==> src/rtl/lab1_bit_serializer.sv <==
// Byte-to-bit serializer: valid/ready push into a small FIFO, words shifted out MSB first,
// one bit per enabled clock, with back-to-back words and no bypass path.
module lab1_bit_serializer #(
  parameter int unsigned Width   = 8,
  parameter int unsigned Depth   = 4,
  parameter logic        IdleBit = 1'b0
) (
  input  logic                       Clock,
  input  logic                       Reset,
  input  logic [Width-1:0]           InData,
  input  logic                       InValid,
  output logic                       InReady,
  input  logic                       Enable,
  output logic                       SerialOut,
  output logic                       BitValid,
  output logic                       LastBit,
  output logic [$clog2(Depth):0]     Count,
  output logic                       Idle
);

  localparam int unsigned PW = $clog2(Depth);
  localparam int unsigned IW = $clog2(Width);
  localparam int unsigned CW = PW + 1;
  localparam logic [IW-1:0] LastIdx = IW'(Width - 1);
  localparam logic [CW-1:0] Full    = CW'(Depth);

  typedef enum logic [0:0] {StIdle, StShift} state_e;

  state_e            state_q, state_d;
  logic [IW-1:0]     idx_q, idx_d;
  logic [Width-1:0]  shreg_q, shreg_d;
  logic              serial_q, serial_d;
  logic              bit_valid_q, bit_valid_d;
  logic              last_bit_q, last_bit_d;
  logic [CW-1:0]     count_q, count_d;
  logic [PW-1:0]     wr_ptr_q, rd_ptr_q;
  logic [Width-1:0]  mem [Depth];

  logic push, pop, load, fifo_empty;

  assign InReady    = (count_q != Full);
  assign push       = InValid && InReady;
  assign fifo_empty = (count_q == '0);

  // Pop decisions use the pre-edge count, so a word pushed this edge is never popped this edge.
  always_comb begin
    state_d     = state_q;
    idx_d       = idx_q;
    shreg_d     = shreg_q;
    serial_d    = serial_q;
    bit_valid_d = 1'b0;
    last_bit_d  = last_bit_q;
    load        = 1'b0;
    if (Enable) begin
      unique case (state_q)
        StIdle: begin
          if (!fifo_empty) begin
            load = 1'b1;
          end else begin
            serial_d   = IdleBit;
            last_bit_d = 1'b0;
          end
        end
        StShift: begin
          if (idx_q != LastIdx) begin
            shreg_d     = {shreg_q[Width-2:0], 1'b0};
            serial_d    = shreg_q[Width-2];
            idx_d       = idx_q + IW'(1);
            bit_valid_d = 1'b1;
            last_bit_d  = ((idx_q + IW'(1)) == LastIdx);
          end else if (!fifo_empty) begin
            load = 1'b1;
          end else begin
            state_d    = StIdle;
            serial_d   = IdleBit;
            last_bit_d = 1'b0;
          end
        end
        default: state_d = StIdle;
      endcase
    end
    if (load) begin
      state_d     = StShift;
      shreg_d     = mem[rd_ptr_q];
      serial_d    = mem[rd_ptr_q][Width-1];
      idx_d       = '0;
      bit_valid_d = 1'b1;
      last_bit_d  = 1'b0;
    end
  end

  assign pop = load;

  always_comb begin
    count_d = count_q;
    if (push && !pop) begin
      count_d = count_q + CW'(1);
    end else if (pop && !push) begin
      count_d = count_q - CW'(1);
    end
  end

  always_ff @(posedge Clock or posedge Reset) begin
    if (Reset) begin
      state_q     <= StIdle;
      idx_q       <= '0;
      shreg_q     <= '0;
      serial_q    <= IdleBit;
      bit_valid_q <= 1'b0;
      last_bit_q  <= 1'b0;
      count_q     <= '0;
      wr_ptr_q    <= '0;
      rd_ptr_q    <= '0;
    end else begin
      state_q     <= state_d;
      idx_q       <= idx_d;
      shreg_q     <= shreg_d;
      serial_q    <= serial_d;
      bit_valid_q <= bit_valid_d;
      last_bit_q  <= last_bit_d;
      count_q     <= count_d;
      if (push) wr_ptr_q <= wr_ptr_q + PW'(1);
      if (pop)  rd_ptr_q <= rd_ptr_q + PW'(1);
    end
  end

  // Storage needs no reset: pointers and count define which entries are live.
  always_ff @(posedge Clock) begin
    if (push) mem[wr_ptr_q] <= InData;
  end

  assign SerialOut = serial_q;
  assign BitValid  = bit_valid_q;
  assign LastBit   = last_bit_q;
  assign Count     = count_q;
  assign Idle      = fifo_empty && (state_q == StIdle);

endmodule

==> config.mk <==
export PLATFORM = ihp-sg13g2
export DESIGN_NAME = lab1_bit_serializer
export DESIGN_NICKNAME = d
export VERILOG_FILES = /design/src/rtl/lab1_bit_serializer.sv
export SDC_FILE = /design/constraint.sdc
export NUM_CORES = 1
export LEC_CHECK = 0
export ABC_AREA = 1
export BUFFER_PORTS_ARGS = -buffer_cell sg13g2_buf_2
export CAP_MARGIN = 20
export CORE_ASPECT_RATIO = 2
export CORE_MARGIN = 30
export CORE_UTILIZATION = 55
export DETAILED_ROUTE_END_ITERATION = 10
export PLACE_DENSITY = 0.75
export SKIP_CTS_REPAIR_TIMING = 1
export SYNTH_ARGS = -nofsm -noshare
export SYNTH_HDL_FRONTEND = slang
export SYNTH_SLANG_ARGS = --single-unit
==> constraint.sdc <==
create_clock -name Clock -period 1.96 [get_ports Clock]
set_clock_uncertainty 0.2 [all_clocks]
set_input_delay 0.392 -clock Clock [delete_from_list [all_inputs] [get_ports Clock]]
set_output_delay 0.392 -clock Clock [all_outputs]
set_load 0.02 [all_outputs]
==> impl_metrics.csv <==
group,metric,value,unit
placed_design,dp_cells,337,
worst_setup_path,crit_type,"flop to output pin",
drt,drc,0,
final_layout,fin_nets,360,
cts,clock-sinks,53,
logic_synthesis,synthDistinctLibCells,24,
sta,finalCriticalPeriod,1.490,ns
sta,hold_ws,0.09212,ns
drt,drt_iter0_markers,76,
worst_setup_path,cp_top_family,"flip-flops",
power,leakage,197.4,nW
die,die_y,188.3,um
cts,cts_tree,"done",
logic_synthesis,syn_inst,278,
global_route,grt_overflow,0,
die,pin_count,20,
final_layout,regArea,0.002596,mm2
sta,period_share,76.04,%
final_layout,multi_input_area,0.001564,mm2
logic_synthesis,synth.most_common_cell,"o21ai_1",
sta,drv_fanout,0,
die,row_count,33,
sta,fin_tns_setup,0,ns
power,power,3.583,mW
sta,setup_ws,0.4696,ns
final_layout,fillers,436,
worst_setup_path,crit_path_top_delay_cell,"dfrbpq_1",
cts,path_clk_slew,0.05,ns
logic_synthesis,synth_area_per_cell,16.28,um2
logic_synthesis,synth_seq_cells,53,
final_layout,antenna_cells,0,
placed_design,detailed_place_hpwl,5586,um
drt,wl_metal4,300,um
die,dieArea,0.02338,mm2
worst_setup_path,worst-path-buf-inv,2,
sta,hold_viol_final,0,
cts,cts_inserted_buffers,9,
placed_design,finalWeightedCongestion,0.4921,
global_route,grt_pass1_wl,11510,um
global_route,grt_usage,4.433,%
cts,cts_buffer_depth,2,
drt,wl_per_cell,20.18,um
sta,relSlewSlack,91.15,%
worst_setup_path,cpPeakStageDelay,0.24,ns
placed_design,place_area,0.004926,mm2
logic_synthesis,synthDominantCellAreaShare,57.36,%
worst_setup_path,start_kind,"flop",
sta,worst_slew_pin_slew,0.2218,ns
cts,htree_levels,3,
worst_setup_path,cp_max_fo,5,
final_layout,drive_gt1_share,12.03,%
global_route,grt_max_degree,9,
logic_synthesis,ys_warn_count,1,
die,coreArea,0.007963,mm2
worst_setup_path,crit_arrival,0.90,ns
die,n_tap_cell,0,
drt,ant_nets,0,
sta,setup_viol_count_final,0,
drt,vias,1937,
power,ir_drop,5.531,mV
hold_path,hold_class,"flop to flop",
logic_synthesis,yosysTopAreaCell,"dfrbpq_1",
logic_synthesis,syn_area,0.004527,mm2
sta,drv_slew,0,
power,power.density,706.3,mW/mm2
final_layout,final_core_util,63.70,%
die,die_w,124.2,um
drt,route.metal3.wl,2680,um
die,initial_core_util,56.85,%
logic_synthesis,ys_seq_area_share,57.36,%
global_route,antenna_found_initial,0,
sta,rsz0062_at_grt,"no",
final_layout,final_cells,349,
drt,drt-metal2-wl,4060,um
global_route,grt_pass1_vias,1900,
worst_setup_path,cp-end-kind,"output pin",
drt,top_layer_used,"Metal4",
logic_synthesis,synthFlopType,"dfrbpq_1",
cts,clkLatencyLatePin,0.23,ns
final_layout,stdcell_area,0.005073,mm2
placed_design,pre_cts_slack,0.5236,ns
final_layout,area_growth,12.06,%
logic_synthesis,synthTopCellsByCount,"o21ai_1 (59), dfrbpq_1 (53), nand2_1 (52)",
status,status,"finished, final reports clean",
worst_setup_path,path_cells,"nor3_2, inv_1, nor2_1, buf_2",
job,max_cap_viol_count,0,
drt,viasPerCell,5.550,
drt,wl,7042,um
cts,root_buffer,"buf_4",
drt,dr.pass1.iters,4,
placed_design,port_buffers,19,
sta,fmax,0.6710,GHz
worst_setup_path,cp.required,1.37,ns
logic_synthesis,ys_top_cells_by_area,"dfrbpq_1 (57%), o21ai_1 (12%), nand2_1 (8.3%), a21oi_1 (5.2%), inv_1 (4.4%)",
flip-flops by register name, summed over array words and instances, names as in the netlist:
signal / count
wr_ptr_q: 2
idx_q: 3
SerialOut: 1
Count: 3
mem: 32
LastBit: 1
state_q: 1
shreg_q: 7
rd_ptr_q: 2
BitValid: 1
area by class of cell:
type / instances / share of cell area, %
timing repair buffer: 40 / 6.402
sequential: 53 / 51.18
inverter: 38 / 4.113
tie: 32 / 4.578
clock buffer: 9 / 2.575
clock inverter: 3 / 0.3219
multi-input combinational: 174 / 30.83
logic make-up after synthesis:
kind of cell	count (synthesis)	synth area share (%)
other	1	0.1603
AND/OR/NAND/NOR	77	13.87
buffers and inverters	50	7.936
flip-flops	53	57.36
XOR/XNOR	6	1.924
AO/OA/AOI/OAI	90	18.31
multiplexers	1	0.4409
per-layer routing:
| metal | track usage, % | up-vias |
|---|---|---|
| Metal5 | 0 | - |
| Metal4 | 0 | 0 |
| Metal3 | 6.033 | 36 |
| Metal2 | 12.45 | 847 |
| Metal1 | - | 1054 |
cell usage in the layout (no fill, tap or decap), drive strengths merged, types with 3 or more instances in the layout:
cell type	synthesis	final
inv	38	41
a22oi	3	3
o21ai	59	59
tiehi	1	32
nand3	6	6
dfrbpq	53	53
xnor2	6	6
nor2	6	6
buf	12	49
a21oi	26	26
nand2	60	60
worst paths after layout:
path                        startpoint          end  slack, ns  cells past startpoint
setup / recovery              Count[0]         Idle       0.47                      4
hold / removal             wr_ptr_q[0]  wr_ptr_q[0]       0.09                      1
setup reg to reg              Count[0]    mem[0][4]       0.59                      7
hold reg to reg            wr_ptr_q[0]  wr_ptr_q[0]       0.09                      1
max in group asynchronous        Reset     idx_q[2]       0.97                      3
min in group asynchronous        Reset     Count[0]       0.33                      2
where the power goes:
part / internal, mW / total (mW) / switching (mW)
Sequential: 2.12 / 2.30 / 0.186
Combinational: 0.338 / 0.884 / 0.546
Clock: 0.174 / 0.396 / 0.222
Note: power is estimated with default switching activity, not from simulation.
